[src/rtl/pid_cfg_pkg.sv]
// Shared constants and types for the PID coefficient scheduler.
// Holds the register map, FSM state encoding, FP32 reset values and
// the reset image of a 12-word coefficient bank.
package pid_cfg_pkg;

    localparam int unsigned NUM_CFG_REGS = 12;
    localparam int unsigned CFG_DW       = 32;
    localparam int unsigned CFG_AW       = 4;

    // Register map
    localparam logic [CFG_AW-1:0] CFG_A0         = 4'd0;
    localparam logic [CFG_AW-1:0] CFG_C1         = 4'd1;
    localparam logic [CFG_AW-1:0] CFG_C2         = 4'd2;
    localparam logic [CFG_AW-1:0] CFG_C3         = 4'd3;
    localparam logic [CFG_AW-1:0] CFG_C4         = 4'd4;
    localparam logic [CFG_AW-1:0] CFG_C5         = 4'd5;
    localparam logic [CFG_AW-1:0] CFG_C6         = 4'd6;
    localparam logic [CFG_AW-1:0] CFG_C7         = 4'd7;
    localparam logic [CFG_AW-1:0] CFG_C8         = 4'd8;
    localparam logic [CFG_AW-1:0] CFG_YSAT       = 4'd9;
    localparam logic [CFG_AW-1:0] CFG_RECIP_YSAT = 4'd10;
    localparam logic [CFG_AW-1:0] CFG_W_TARGET   = 4'd11;

    // FP32 reset constants
    localparam logic [CFG_DW-1:0] FP32_ZERO           = 32'h0000_0000;
    localparam logic [CFG_DW-1:0] FP32_YSAT_RST       = 32'h4140_0000; // 12.0f
    localparam logic [CFG_DW-1:0] FP32_RECIP_YSAT_RST = 32'h3DAA_AAAB; // 1/12

    typedef enum logic {
        IDLE    = 1'b0,
        PENDING = 1'b1
    } cfg_state_e;

    typedef logic [NUM_CFG_REGS-1:0][CFG_DW-1:0] cfg_bank_t;

    function automatic logic cfg_addr_valid(input logic [CFG_AW-1:0] addr);
        return addr <= CFG_W_TARGET;
    endfunction

    // Reset image: everything zero except the two saturation words.
    function automatic cfg_bank_t cfg_bank_reset(input logic [CFG_DW-1:0] ysat,
                                                 input logic [CFG_DW-1:0] recip_ysat);
        cfg_bank_t bank;
        for (int i = 0; i < int'(NUM_CFG_REGS); i++) begin
            bank[i] = FP32_ZERO;
        end
        bank[CFG_YSAT]       = ysat;
        bank[CFG_RECIP_YSAT] = recip_ysat;
        return bank;
    endfunction

endpackage

[src/rtl/cfg_shadow_bank.sv]
// Shadow coefficient bank: 12 x 32-bit write-addressed registers.
// Ports:
//   clk, rst_n        clock, async active-low reset
//   i_wr_en           write strobe (already qualified by the FSM state)
//   i_addr, i_wdata   register index and FP32 data
//   o_bank            full shadow contents, read in parallel by the commit
//   o_addr_invalid_c  combinational flag: i_addr is outside the register map
module cfg_shadow_bank
    import pid_cfg_pkg::*;
#(
    parameter logic [31:0] YSAT_RST       = FP32_YSAT_RST,
    parameter logic [31:0] RECIP_YSAT_RST = FP32_RECIP_YSAT_RST
) (
    input  logic             clk,
    input  logic             rst_n,
    input  logic             i_wr_en,
    input  logic [3:0]       i_addr,
    input  logic [31:0]      i_wdata,
    output cfg_bank_t        o_bank,
    output logic             o_addr_invalid_c
);

    cfg_bank_t r_bank;

    assign o_addr_invalid_c = !cfg_addr_valid(i_addr);
    assign o_bank           = r_bank;

    // Decoded per-word write; invalid addresses match no word.
    always_ff @(posedge clk or negedge rst_n) begin
        if (!rst_n) begin
            r_bank <= cfg_bank_reset(YSAT_RST, RECIP_YSAT_RST);
        end else if (i_wr_en) begin
            for (int i = 0; i < int'(NUM_CFG_REGS); i++) begin
                if (i_addr == CFG_AW'(i)) begin
                    r_bank[i] <= i_wdata;
                end
            end
        end
    end

endmodule

[src/rtl/pid_coef_scheduler.sv]
// Configuration sequencer for the motor control loop. The host fills a shadow
// bank; a commit copies all 12 words into the live bank in one edge, but only
// on a cycle where the PID datapath is idle and no encoder sample launches.
// Ports:
//   aclk, rst_n                     clock, async active-low reset
//   cfg_wr_en/cfg_addr/cfg_wdata    shadow write port (addr 12..15 invalid)
//   cfg_commit                      request to publish shadow -> live
//   pid_busy, pid_data_valid        PID activity; either blocks the copy
//   a0_out .. w_target_out          registered live bank
//   commit_pending                  commit waiting for an idle window
//   commit_done / commit_err        one-cycle pulses: copied / timed out
//   cfg_wr_err                      one-cycle pulse on a rejected write
//   bank_gen                        successful commit count, wraps
module pid_coef_scheduler
    import pid_cfg_pkg::*;
#(
    parameter int unsigned TIMEOUT_CYC    = 100_000,
    parameter logic [31:0] YSAT_RST       = FP32_YSAT_RST,
    parameter logic [31:0] RECIP_YSAT_RST = FP32_RECIP_YSAT_RST
) (
    input  logic        aclk,
    input  logic        rst_n,
    input  logic        cfg_wr_en,
    input  logic [3:0]  cfg_addr,
    input  logic [31:0] cfg_wdata,
    input  logic        cfg_commit,
    input  logic        pid_busy,
    input  logic        pid_data_valid,
    output logic [31:0] a0_out,
    output logic [31:0] c1_out,
    output logic [31:0] c2_out,
    output logic [31:0] c3_out,
    output logic [31:0] c4_out,
    output logic [31:0] c5_out,
    output logic [31:0] c6_out,
    output logic [31:0] c7_out,
    output logic [31:0] c8_out,
    output logic [31:0] ysat_out,
    output logic [31:0] recip_ysat_out,
    output logic [31:0] w_target_out,
    output logic        commit_pending,
    output logic        commit_done,
    output logic        commit_err,
    output logic        cfg_wr_err,
    output logic [7:0]  bank_gen
);

    localparam int unsigned CNT_W = $clog2(TIMEOUT_CYC);
    localparam logic [CNT_W-1:0] CNT_LAST = CNT_W'(TIMEOUT_CYC - 1);

    cfg_state_e       r_state;
    cfg_state_e       w_state_nxt;
    logic [CNT_W-1:0] r_wait_cnt;
    logic [CNT_W-1:0] w_wait_cnt_nxt;
    logic             w_copy;
    logic             w_timeout;

    cfg_bank_t        w_shadow;
    cfg_bank_t        r_live;
    logic             w_addr_invalid_c;
    logic             w_wr_accept;
    logic             w_wr_reject;
    logic             w_eligible;

    logic             r_commit_pending;
    logic             r_commit_done;
    logic             r_commit_err;
    logic             r_cfg_wr_err;
    logic [7:0]       r_bank_gen;

    // Writes land only in IDLE; a write alongside cfg_commit still counts.
    assign w_wr_accept = cfg_wr_en && (r_state == IDLE);
    assign w_wr_reject = cfg_wr_en && ((r_state == PENDING) || w_addr_invalid_c);
    assign w_eligible  = !pid_busy && !pid_data_valid;

    cfg_shadow_bank #(
        .YSAT_RST       (YSAT_RST),
        .RECIP_YSAT_RST (RECIP_YSAT_RST)
    ) u_shadow (
        .clk              (aclk),
        .rst_n            (rst_n),
        .i_wr_en          (w_wr_accept),
        .i_addr           (cfg_addr),
        .i_wdata          (cfg_wdata),
        .o_bank           (w_shadow),
        .o_addr_invalid_c (w_addr_invalid_c)
    );

    // State and wait counter
    always_ff @(posedge aclk or negedge rst_n) begin
        if (!rst_n) begin
            r_state    <= IDLE;
            r_wait_cnt <= '0;
        end else begin
            r_state    <= w_state_nxt;
            r_wait_cnt <= w_wait_cnt_nxt;
        end
    end

    // Next state; an eligible cycle wins over a timeout on the same cycle.
    always_comb begin
        w_state_nxt    = r_state;
        w_wait_cnt_nxt = r_wait_cnt;
        w_copy         = 1'b0;
        w_timeout      = 1'b0;
        case (r_state)
            IDLE: begin
                if (cfg_commit) begin
                    w_state_nxt    = PENDING;
                    w_wait_cnt_nxt = '0;
                end
            end
            PENDING: begin
                if (w_eligible) begin
                    w_copy      = 1'b1;
                    w_state_nxt = IDLE;
                end else if (r_wait_cnt == CNT_LAST) begin
                    w_timeout   = 1'b1;
                    w_state_nxt = IDLE;
                end else begin
                    w_wait_cnt_nxt = r_wait_cnt + CNT_W'(1);
                end
            end
            default: begin
                w_state_nxt = IDLE;
            end
        endcase
    end

    // Live bank, generation counter and status pulses
    always_ff @(posedge aclk or negedge rst_n) begin
        if (!rst_n) begin
            r_live           <= cfg_bank_reset(YSAT_RST, RECIP_YSAT_RST);
            r_bank_gen       <= 8'd0;
            r_commit_pending <= 1'b0;
            r_commit_done    <= 1'b0;
            r_commit_err     <= 1'b0;
            r_cfg_wr_err     <= 1'b0;
        end else begin
            if (w_copy) begin
                r_live     <= w_shadow;
                r_bank_gen <= r_bank_gen + 8'd1;
            end
            r_commit_pending <= (w_state_nxt == PENDING);
            r_commit_done    <= w_copy;
            r_commit_err     <= w_timeout;
            r_cfg_wr_err     <= w_wr_reject;
        end
    end

    assign a0_out         = r_live[CFG_A0];
    assign c1_out         = r_live[CFG_C1];
    assign c2_out         = r_live[CFG_C2];
    assign c3_out         = r_live[CFG_C3];
    assign c4_out         = r_live[CFG_C4];
    assign c5_out         = r_live[CFG_C5];
    assign c6_out         = r_live[CFG_C6];
    assign c7_out         = r_live[CFG_C7];
    assign c8_out         = r_live[CFG_C8];
    assign ysat_out       = r_live[CFG_YSAT];
    assign recip_ysat_out = r_live[CFG_RECIP_YSAT];
    assign w_target_out   = r_live[CFG_W_TARGET];

    assign commit_pending = r_commit_pending;
    assign commit_done    = r_commit_done;
    assign commit_err     = r_commit_err;
    assign cfg_wr_err     = r_cfg_wr_err;
    assign bank_gen       = r_bank_gen;

endmodule

[config.mk]
export PLATFORM = asap7
export DESIGN_NAME = pid_coef_scheduler
export DESIGN_NICKNAME = d
export VERILOG_FILES = /design/src/rtl/pid_cfg_pkg.sv /design/src/rtl/cfg_shadow_bank.sv /design/src/rtl/pid_coef_scheduler.sv
export SDC_FILE = /design/constraint.sdc
export NUM_CORES = 1
export LEC_CHECK = 0
export ABC_AREA = 1
export ABC_CLOCK_PERIOD_IN_PS = 280
export CAP_MARGIN = 40
export CORE_UTILIZATION = 60
export CORNER = BC
export DETAILED_ROUTE_END_ITERATION = 8
export DONT_BUFFER_PORTS = 1
export PLACE_DENSITY = 0.81
export SLEW_MARGIN = 20
export SYNTH_ARGS = -nofsm -noshare
export SYNTH_HDL_FRONTEND = slang
export SYNTH_SLANG_ARGS = --single-unit
export TNS_END_PERCENT = 5
[constraint.sdc]
# times in ps, capacitances in fF
create_clock -name aclk -period 280 [get_ports aclk]
set_input_delay 28 -clock aclk [delete_from_list [all_inputs] [get_ports aclk]]
set_output_delay 28 -clock aclk [all_outputs]
set_load 1 [all_outputs]
* Yosys cells after proc, flatten, opt, wreduce, memory -nomap -nowiden
Index checks and enable logic that the tools add are counted.
** Word-level totals
- Bits of input ports :: 42
- Logic and storage cells :: 83
- Flip-flop bits (word level) :: 797
- Output and inout port bits :: 396
** Cells by class
- $add $sub $neg :: 2
- Reductions and logical operators :: 21
- Magnitude comparators :: 1
- Mux-type cells :: 13
- Bitwise logic cells :: 1
- Eq/ne operators :: 15
** Operators by type and width (count)
- $mux 17 :: 3
- $pmux 17 s2 :: 1
- $reduce_and 2->1 :: 12
- $add 17x1->17 const B :: 1
- $eq 17x17->1 const B :: 1
- $eq 4x3->1 const B :: 4
- $eq 4x4->1 const B :: 4
- $add 8x1->8 const B :: 1
- $eq 4x2->1 const B :: 2
- $mux 1 :: 8
- $ne 2x2->1 const B :: 3
- $eq 4x1->1 const B :: 1
- $le 4x4->1 const B :: 1
- $logic_not 4->1 :: 1
- $logic_and 1x1->1 :: 3
- $logic_not 1->1 :: 3
- $reduce_and 3->1 :: 1
- $pmux 1 s2 :: 1
- $logic_or 1x1->1 :: 1
- $not 1->1 :: 1

* Depth between registers and ports, before layout
Gate-level depths: netlist of run 1.
- Depth in word-level cells :: 4
- Mapped depth :: 9
- Depth with buffers taken out :: 8

* Modules after synthesis
A second synthesis of run 1 with hierarchy kept.
** Unflattened totals
- Cells, all modules :: 4021
- Area, all modules :: 588.565 um2
** By module, submodules not included
- cfg_shadow_bank :: cells an instance 2172, area an instance 322.072 um2, times used 1, sequential area each 145.567 um2
- pid_coef_scheduler :: cells an instance 1849, area an instance 266.493 um2, times used 1, sequential area each 156.560 um2

* Least setup slack after synthesis of run 1
OpenSTA, ideal clock, no wires.
- Kind :: reg-to-reg
- From :: register r_wait_cnt[0]
- To :: register r_wait_cnt[14]
- Data required time :: 265.1 ps
- Buffers on the path :: 0
- Arrival :: 172.7 ps
- Path slack :: 92.4 ps
- Stages on the path, launching flop included :: 9
- Period minus slack after synthesis :: 187.6 ps
- Library setup time :: 14.9 ps
- Cells stage by stage :: DFFASRHQNx1 > NOR2x2 > NAND2x1 > NOR2x2 > NAND2x1 > NOR2x1 > INVx1 > NOR3x1 > NOR2x1
** On the way
- Word-level cells in the longest chain between the ends :: 4
- Elaborated cells between the ends (all ways) :: 7
- Those cells by class :: add/sub: 1; eq/ne: 2; mux: 3; reduce/logical: 1
** Ends and longest elaborated chain
- start: declaration :: RTL line pid_coef_scheduler.sv:53 : logic [CNT_W-1:0] r_wait_cnt;
- start signal: assignment :: RTL line pid_coef_scheduler.sv:96 : r_wait_cnt <= w_wait_cnt_nxt;
- $add 17x1->17 :: RTL line pid_coef_scheduler.sv:121 : w_wait_cnt_nxt = r_wait_cnt + CNT_W'(1);
- $mux 17 :: RTL line pid_coef_scheduler.sv:117 : end else if (r_wait_cnt == CNT_LAST) begin
- $mux 17 :: RTL line pid_coef_scheduler.sv:114 : if (w_eligible) begin
- $pmux 17 s2 :: RTL line pid_coef_scheduler.sv:106 : case (r_state)
Parallel ways exist; a longest one is shown, timed or not. The select of a mux whose other input is x is not followed.
A chain may end at the register's enable or synchronous reset.

==> flow_summary.toml, run 1 <==
[worst_setup_path]
r2r_slack_ps = 39
cp.arrival_ps = 385
r2r-start = "commit_pending$_DFF_PN0_"
critPathLaunchType = "primary input"
critPathKind = "primary input to asynchronous set/reset pin"
crit_path_end = "r_wait_cnt[8]$_DFFE_PN0P_"
reg2regPathDepth = 7
endpoint_kind = "asynchronous set/reset pin"
cp-startpoint = "rst_n"
r2r-end = "u_shadow.o_bank[217]$_DFFE_PN0P_"
crit_required_ps = 375
cp_max_fo = 135

[clock_tree]
clk_pin_slew_ps = 21
cts_buffers = 40
clock_latency_ps = 79
root_buffer = "BUFx8"
htree_num_levels = 2
cts_buffer_depth = 3
cts_tree = "done"
cts.sinks = 797

[power]
peakVddDrop_v = 0.00832
p_per_area_nw_per_um2 = 23200
p_leak_uw = 0.243

[floorplan]
die_h_um = 31.1
pin_count = 438
start_util_pct = 60.5
core_um2 = 838
fp-row-count = 107
dieWidth_um = 31.1
die_area_um2 = 964

[synthesis]
synth_area_leader_cell = "DFFASRHQNx1"
synth.most_common_cell = "DFFASRHQNx1"
ys_seq_elements = 797
synth_area_leaders = "DFFASRHQNx1 60%, NOR2x1 12%, AO21x1 9.6%, INVx1 6.3%, AO21x2 2.4%"
netlist_top_cells_count = "797 x DFFASRHQNx1, 728 x INVx1, 692 x NOR2x1"
yosysUniqueCellTypes = 28
async_flop_share_pct = 100
ys.flop_type = "DFFASRHQNx1"
yosysWarningCount = 1
yosysTopAreaCellShare_pct = 59.6
syn_avg_cell_area_um2 = 0.149
synthCells = 3398
ys_seq_area_share_pct = 59.6
netlist_area_um2 = 507

[sta]
period_share_pct = 104
clock_skew_ps = 9.33
drv_slew = 93
fmax_mhz = 3440
max_slew_margin_pct = -43.4
hold_viol = 0
setup-tns-final_ps = -241
timing.final.ws_setup_ps = -10.5
min_period_ps = 290
setup_viol = 38
tightest_slew_ps = 459
grt_setup_unrepaired = "no"

[detailed_routing]
drt_iter0_markers = 1182
m2_length_um = 3470
vias_per_cell = 6.96
wl_m3_um = 5740
num_vias = 32392
drt_wl_total_um = 11300
drt_first_pass_iters = 4
wl_per_cell_um = 2.43
dr_wl_m4_um = 1780
detail-route-antenna-nets = 0
drc = 0

[global_routing]
grt_max_degree = 207
gr-total-overflow = 0
track_usage_pct = 13.7
grt_first_pass_wirelength_um = 16600
grt_pass1_vias = 28560

[hold_path]
worst_hold_path_type = "primary input to flip-flop"

[placed_design]
dp_hpwl_um = 7370
port_buffers = 0
place_worst_setup_slack_ps = 58.3
routabilityCongestion = 0.574

[cells_and_area]
layout-drive-gt1-share_pct = 14.4
final_nets = 4404
area_growth_pct = 14.0
num_antenna_cells = 0
final_util_pct = 68.9

[outcome]
violations = "slew limit, setup timing"
outcome = "complete, but fails checks"

[run]
cap_violations = 0
==> sequential cells by signal, indices dropped and copies added, names as in the netlist <==
| register | flops |
|---|---|
| bank_gen | 8 |
| r_wait_cnt | 17 |
| a0_out | 32 |
| w_target_out | 32 |
| u_shadow.o_bank | 384 |
| c5_out | 32 |
| commit_pending | 1 |
| c6_out | 32 |
| commit_done | 1 |
| commit_err | 1 |
| c3_out | 32 |
| c1_out | 32 |
| c7_out | 32 |
| cfg_wr_err | 1 |
| c8_out | 32 |
| ysat_out | 32 |
| recip_ysat_out | 32 |
| c4_out | 32 |
| c2_out | 32 |
==> layer usage <==
| layer | up-vias | track usage, % | part of all wire [%] |
|---|---|---|---|
| M6 | 0 | 0 | 0.044 |
| M7 | - | 0 | 0 |
| M2 | 18004 | 31.7 | 31 |
| M5 | 4 | 2.10 | 2.8 |
| M4 | 354 | 4.78 | 16 |
| M1 | 11284 | - | - |
| M3 | 2746 | 28.9 | 51 |
==> what timing repair did <==
| item | CTS | global route |
|---|---|---|
| gates resized for setup | 0 | 1 |
| hold buffers | 213 | 7 |
| setup buffers | 0 | 1 |
| endpoints found under the hold margin | 544 | 49 |
| endpoints found under the setup margin | 0 | 135 |
==> worst min-delay path by stage <==
stage,from,to,slack [ps],depth (start not counted)
2_1_floorplan,rst_n,recip_ysat_out[0]$_DFFE_PN1P_,2,0
3_3_place_gp,rst_n,recip_ysat_out[15]$_DFFE_PN1P_,19,0
3_5_place_dp,rst_n,ysat_out[12]$_DFFE_PN0P_,18,0
4_1_cts,cfg_addr[3],u_shadow.o_bank[96]$_DFFE_PN0P_,0.3,4
5_1_grt,cfg_wdata[23],u_shadow.o_bank[183]$_DFFE_PN0P_,-0.4,5
6_report,cfg_wdata[12],u_shadow.o_bank[204]$_DFFE_PN0P_,3,5
==> metrics by stage <==
step / std cells / area [um^2] / power [uW] / hold WS (ps)
after global placement: 4361 / 543 / 10200 / 18.7
after detailed placement: 4361 / 543 / 10200 / 17.6
after global routing: 4656 / 577 / 13700 / -0.353
final: 4656 / 577 / 13400 / 2.81
after CTS: 4642 / 574 / 13300 / 0.341
after floorplan: 4194 / 541 / 9600 / 2.21
==> worst max-delay path, stage by stage <==
cell     delay [ps]
BUFx2            10
BUFx2            12
BUFx3            14
BUFx16f          14
BUFx2            21
BUFx24           27
BUFx24           40
BUFx24           31
BUFx24           25
==> power breakdown <==
group | internal [uW] | switching [uW]
sequential | 5720 | 914
combinational | 1760 | 2010
clock | 1530 | 1470
total | 9010 | 4390
==> cell families (layout without fill, tap and decap cells) <==
group / after synthesis / after routing / share of synthesized area, %
XOR/XNOR: 12 / 12 / 0.380
other: 1 / 797 / 0.00864
flip-flops: 797 / 797 / 59.6
buffers and inverters: 902 / 1096 / 9.49
AO/OA/AOI/OAI: 800 / 800 / 14.6
AND/OR/NAND/NOR: 886 / 886 / 15.9
==> layout by cell type (no fill, tap or decap), types with 12 or more instances in the layout <==
| cell | Yosys | final |
|---|---|---|
| BUFx3 | 22 | 39 |
| BUFx16f | 0 | 40 |
| AO21x2 | 121 | 121 |
| OA21x2 | 105 | 105 |
| NOR2x1 | 692 | 692 |
| DFFASRHQNx1 | 797 | 797 |
| XOR2x2 | 12 | 12 |
| INVx1 | 728 | 728 |
| OAI21x1 | 14 | 14 |
| NAND2x2 | 14 | 14 |
| TIEHIx1 | 1 | 797 |
| NAND3x1 | 21 | 21 |
| NAND2x1 | 132 | 132 |
| BUFx2 | 101 | 226 |
| BUFx6f | 43 | 23 |
| AO21x1 | 555 | 555 |
==> area by class of cell <==
type / instances / area, um^2
Inverter: 735 / 32.3
Clock inverter: 9 / 0.875
Fill cell: 3913 / 261
Timing Repair Buffer: 293 / 27.9
Tie cell: 797 / 34.9
Multi-Input combinational cell: 1698 / 156
Clock buffer: 59 / 15.1
Tap cell: 268 / 7.81
Sequential cell: 797 / 302
Power figures use the tool's default switching activity.
==> run 2: changes to the inputs <==
GPL_TIMING_DRIVEN = 0   (was not set)
SLEW_MARGIN = not set   (was 20)
SYNTH_HIERARCHICAL = 1   (was not set)
SYNTH_MINIMUM_KEEP_SIZE = 0   (was not set)
==> run 2 against run 1 <==
The flow still finishes with violations (slew limit, setup timing). Critical path depth fell by 2. Hold slack better by 2.2 ps. Worst setup slack got worse by 61 ps. Flip-flop and latch count is the same. First-iteration DRC count decreased by 16%. Non-clock buffer count up 219. Critical path type unchanged. Largest power group unchanged.
==> flow_summary.toml, run 2 <==
[outcome]
outcome = "complete, but fails checks"
violations = "slew limit, setup timing"

[cells_and_area]
stdcell_count = 5371
largest_reg_flops = 384
final_cell_mix = "807 x INVx1, 797 x DFFASRHQNx1, 797 x TIEHIx1"
final_util_pct = 68.6
layout-drive-gt1-share_pct = 12.7
layout_commonest_cell = "INVx1"
area_growth_pct = 13.2
final_nets = 5092
num_antenna_cells = 0

[sta]
max_slew_margin_pct = -88.6
min_period_ps = 352
setup_viol = 28
timing.final.ws_setup_ps = -71.7
grt_setup_unrepaired = "no"
clock_skew_ps = 9.17
period_share_pct = 126
hold_viol = 0
tightest_slew_ps = 603
drv_slew = 149
fmax_mhz = 2840

[clock_tree]
htree_num_levels = 2
root_buffer = "BUFx8"
cts_buffer_depth = 3
cts_tree = "done"
cts_buffers = 41
cts_setup_buffers = 0
clk_pin_slew_ps = 23
cts.sinks = 797
clock_latency_ps = 77

[detailed_routing]
drc = 0
dr_wl_m4_um = 2230
num_vias = 39087
drt_wl_total_um = 14500
drt_first_pass_iters = 5
detail-route-antenna-nets = 0
vias_per_cell = 7.28
wl_m3_um = 7300
drt_iter0_markers = 989
wl_per_cell_um = 2.71
m2_length_um = 4620

[synthesis]
ys_seq_elements = 797
ys_seq_area_share_pct = 51.3
yosysUniqueCellTypes = 29
yosysWarningCount = 33
netlist_top_cells_count = "807 x INVx1, 797 x DFFASRHQNx1, 513 x NOR2x1"
yosysTopAreaCellShare_pct = 51.3
async_flop_share_pct = 100
netlist_area_um2 = 589
syn_avg_cell_area_um2 = 0.146
synth.most_common_cell = "INVx1"
ys.flop_type = "DFFASRHQNx1"
synth_area_leader_cell = "DFFASRHQNx1"
synth_area_leaders = "DFFASRHQNx1 51%, NAND3x1 8.2%, NOR2x1 7.6%, INVx1 6.0%, OAI21x1 5.9%"
synthCells = 4021

[worst_setup_path]
crit_chain = "BUFx2 -> BUFx2 -> BUFx2 -> BUFx2 -> BUFx8 -> BUFx24 -> BUFx24"
critPathLaunchType = "primary input"
cp.arrival_ps = 362
slowest_delay_ps = 34
crit_slowest_cell = "BUFx24"
worst-path-buf-inv = 7
cpMostUsedCell = "BUFx2"
crit_family = "buffers and inverters"
cp_max_fo = 145
crit_required_ps = 290
endpoint_kind = "asynchronous set/reset pin"
critPathKind = "primary input to asynchronous set/reset pin"

[hold_path]
worst_hold_path_type = "primary input to flip-flop"

[global_routing]
grt_pass1_vias = 34039
grt_max_degree = 216
grt_first_pass_wirelength_um = 21000
track_usage_pct = 15.4
gr-total-overflow = 0

[floorplan]
start_util_pct = 60.6
core_um2 = 971
fp-row-count = 115
die_h_um = 33.3
pin_count = 438
dieWidth_um = 33.3
die_area_um2 = 1110

[power]
peakVddDrop_v = 0.00988
p_leak_uw = 0.285
p_per_area_nw_per_um2 = 22100

[placed_design]
dp.cells = 5108
port_buffers = 0
dp_hpwl_um = 9970
routabilityCongestion = 0.592

[run]
cap_violations = 0
## run 2: changes by cell type in the layout (fill, tap and decap cells not counted), moves of 21 or more
cell / change
OAI21x1: +283
NAND3x1: +279
BUFx2: +220
NAND2x1: +187
NOR2x1: -179
AO21x1: -161
AO21x2: -121
OA21x2: -100
AOI21x1: +97
NOR3x1: +95
INVx1: +79
BUFx6f: -21
## run 2: path summary, 6_finish.rpt
| check | from | to | slack (ps) | cells after the start |
|---|---|---|---|---|
| max | rst_n | recip_ysat_out[27]$_DFFE_PN1P_ | -72 | 7 |
| min | cfg_wdata[20] | u_shadow/o_bank[180]$_DFFE_PN0P_ | 5 | 6 |
| max reg2reg | commit_pending$_DFF_PN0_ | u_shadow/o_bank[215]$_DFFE_PN0P_ | 6 | 10 |
| min reg2reg | u_shadow/o_bank[183]$_DFFE_PN0P_ | c5_out[23]$_DFFE_PN0P_ | 41 | 2 |
| max in group aclk | commit_pending$_DFF_PN0_ | u_shadow/o_bank[215]$_DFFE_PN0P_ | 6 | 10 |
| min in group asynchronous | rst_n | u_shadow/o_bank[206]$_DFFE_PN0P_ | 14 | 6 |
## run 2: kinds of logic after synthesis
kind of cell / after synthesis / share of synthesized area [%]
and+or+nand+nor: 1279 / 24.2
buffers and inverters: 1134 / 10.3
AOI/OAI and AO/OA: 798 / 13.9
DFF: 797 / 51.3
xor gates and xnor gates: 11 / 0.300
other: 2 / 0.0149
## run 2: metrics by stage
step / setup TNS [ps] / setup slack [ps] / hold slack (ps) / power [uW] / area [um^2]
detailed placement: 0 / 24.2 / 21.1 / 11500 / 633
CTS: 0 / 11.9 / 0.157 / 14700 / 664
floorplan: 0 / 68.5 / 2.21 / 10600 / 623
global route: 0 / 0.639 / 2.19 / 15100 / 666
global placement: -1724 / -68.2 / 27.7 / 11400 / 632
finish: -455 / -71.7 / 5.02 / 14700 / 666
## run 2: area by class of cell
cell class / count / area (um^2)
clock inverters: 14 / 1.28
repair buffers: 191 / 17.0
tie cells: 797 / 34.9
fillers: 4716 / 305
multi-input cells: 2088 / 226
clock buffers: 62 / 16.1
flip-flops and latches: 797 / 302
well taps: 288 / 8.40
plain buffers: 321 / 24.8
inverters: 813 / 35.7
## run 2: per-layer routing
layer | global-route usage [%] | up-vias | share of wire, %
M2 | 36.5 | 21951 | 32
M7 | 0 | - | 0
M6 | 0 | 0 | 0
M3 | 31.9 | 3338 | 50
M4 | 5.00 | 366 | 15
M1 | - | 13430 | -
M5 | 2.28 | 2 | 2.6
## run 2: repair_timing
item | CTS | global route
setup endpoints to repair | 0 | 0
hold buffers | 182 | 1
endpoints found under the hold margin | 378 | 2
## run 2: power breakdown
part,total (uW),switching [uW],internal [uW]
Clock,3180,1540,1640
Sequential,6790,947,5840
Combinational,4760,2930,1830
Total,14700,5410,9310
## run 2: worst register-to-register path: cells and delay by family, from the launching register on
family	cells	stage delay, ps
buffers and inverters	5	127
AND/OR/NAND/NOR	4	66
flip-flops	1	39
AO/OA/AOI/OAI	1	21
==> run 3: changes to the inputs <==
MAX_ROUTING_LAYER = M5   (was not set)
==> run 3 against run 2 <==
Total power barely moved. The run ends with slew limit unresolved. Via count rose by 0.48%. Global-route usage rose by 4.7 points. Critical path depth rose by 1. Final cell count barely moved. Maximum frequency rose by 28%. Largest power group unchanged. First-iteration DRC count rose by 0.51%. Worst setup slack improved by 77 ps. Hold slack got worse by 1.5 ps. Clock-buffer cell count did not move.
==> flow_summary.toml, run 3 (synthesis results as in run 2) <==
[placed_design]
routabilityCongestion = 0.648
port_buffers = 0
dp_hpwl_um = 9970

[cells_and_area]
seqCellArea_um2 = 302
fill_cells = 4730
multiInputGateArea_um2 = 226
layout-drive-gt1-share_pct = 12.7
largest_reg_flops = 384
final_cell_mix = "807 x INVx1, 797 x DFFASRHQNx1, 797 x TIEHIx1"
num_antenna_cells = 0
final_nets = 5091
layout_commonest_cell = "INVx1"
area_growth_pct = 13.1

[power]
p_total_uw = 14700
p_int_uw = 9310
pwr-share-clk_pct = 21.6
peakVddDrop_v = 0.00987
pwr-share-seq_pct = 46.1
p_per_area_nw_per_um2 = 22100
p_leak_uw = 0.285
p_switching_uw = 5410
comb_power_share_pct = 32.3
swShare_pct = 36.8

[global_routing]
grt_first_pass_wirelength_um = 20900
gr-total-overflow = 0
grt_use_m2_pct = 36.6
grt.busiest_layer = "M2"
grt_max_degree = 216
m4_usage_pct = 4.70
grt_pass1_vias = 33943
track_usage_pct = 20.1
use_m3_pct = 31.9

[floorplan]
fp-row-count = 115
die_area_um2 = 1110
die_h_um = 33.3
start_util_pct = 60.6
pin_count = 438
core_um2 = 971
dieWidth_um = 33.3

[worst_setup_path]
critPathLaunchType = "primary input"
slowest_delay_ps = 33
r2r-start = "commit_pending$_DFF_PN0_"
cp_max_fo = 152
cp.arrival_ps = 379
crit_chain = "BUFx2 -> BUFx2 -> BUFx2 -> BUFx2 -> BUFx8 -> BUFx24 -> BUFx24 -> BUFx24"
r2r_slack_ps = 7
crit_slowest_cell = "BUFx24"
cp-startpoint = "rst_n"
critPathKind = "primary input to asynchronous set/reset pin"
endpoint_kind = "asynchronous set/reset pin"
crit_required_ps = 385
cpMostUsedCell = "BUFx2"
reg2regPathDepth = 10
r2r-end = "u_shadow/o_bank[215]$_DFFE_PN0P_"

[sta]
min_period_ps = 274
period_share_pct = 98.0
tightest_slew_ps = 542
drv_slew = 143
holdWs_ps = 3.56
setup_viol = 0
clock_skew_ps = 9.52
max_slew_margin_pct = -69.3
hold_viol = 0
fmax_mhz = 3640
grt_setup_unrepaired = "no"

[detailed_routing]
drt_iter0_markers = 994
wl_per_cell_um = 2.71
drt_first_pass_iters = 5
detail-route-antenna-nets = 0
drt_wl_total_um = 14600
num_vias = 39275
drc = 0
vias_per_cell = 7.31

[clock_tree]
cts_hold_buf = 182
cts_buffer_depth = 3
root_buffer = "BUFx8"
htree_num_levels = 2
clk_pin_slew_ps = 24
cts_tree = "done"
clock_latency_ps = 77
cts_buffers = 41
cts.sinks = 797
cts_setup_buffers = 0

[hold_path]
hold_end = "u_shadow/o_bank[180]$_DFFE_PN0P_"
hold_start = "cfg_wdata[20]"
worst_hold_path_type = "primary input to flip-flop"
hold_depth = 6

[run]
cap_violations = 0

[outcome]
outcome = "complete, but fails checks"
violations = "slew limit"
-- run 3: changes by cell type in the layout (fill, tap and decap cells not counted), sizes merged --
| cell | change |
|---|---|
| BUF | -1 |
-- run 3: layout make-up --
type,count,area share (%)
flip-flops and latches,797,45.4
multi-input cells,2088,33.9
inverters,813,5.36
tie cells,797,5.24
plain buffers,321,3.73
repair buffers,190,2.49
clock buffers,62,2.42
well taps,288,1.26
clock inverters,14,0.193
-- run 3: routing by layer --
metal | vias to the layer above | wire, um
M7 | - | 0
M6 | 0 | 0
M5 | 0 | 393
M4 | 372 | 2160
M3 | 3363 | 7290
M2 | 22112 | 4710
M1 | 13428 | -
-- run 3: power by group through the flow --
stage / logic (uW) / registers [uW] / clock network, uW
2_1_floorplan: 3950 / 6690 / 0
3_3_place_gp: 4470 / 6880 / 0
3_5_place_dp: 4620 / 6860 / 0
4_1_cts: 4730 / 6770 / 3170
5_1_grt: 4990 / 6840 / 3280
6_report: 4760 / 6790 / 3180
-- run 3: worst max-delay path by stage --
stage | cells past startpoint | slack (ps) | end
after global placement | 0 | -70 | u_shadow/o_bank[312]$_DFFE_PN1P_
after CTS | 10 | 12 | u_shadow/o_bank[215]$_DFFE_PN0P_
after detailed placement | 10 | 24 | u_shadow/o_bank[222]$_DFFE_PN0P_
after floorplan | 10 | 68 | u_shadow/o_bank[246]$_DFFE_PN0P_
final | 8 | 6 | u_shadow/o_bank[52]$_DFFE_PN0P_
after global routing | 10 | 0.7 | u_shadow/o_bank[215]$_DFFE_PN0P_
-- run 3: through the flow --
step | cell area [um^2] | cells | worst slack [ps] | utilization [%] | setup TNS (ps)
after floorplan | 623 | 4816 | 68.5 | - | 0
after global placement | 632 | 5104 | -69.7 | 65.1 | -1879
after detailed placement | 633 | 5108 | 24.1 | 65.3 | 0
after CTS | 664 | 5366 | 11.7 | 68.4 | 0
after global routing | 666 | 5370 | 0.671 | 68.6 | 0
final | 666 | 5370 | 5.53 | 68.6 | 0
-- run 3: critical path: cells and delay by family --
| kind | cells | cell delay [ps] |
|---|---|---|
| buf+inv | 8 | 150 |
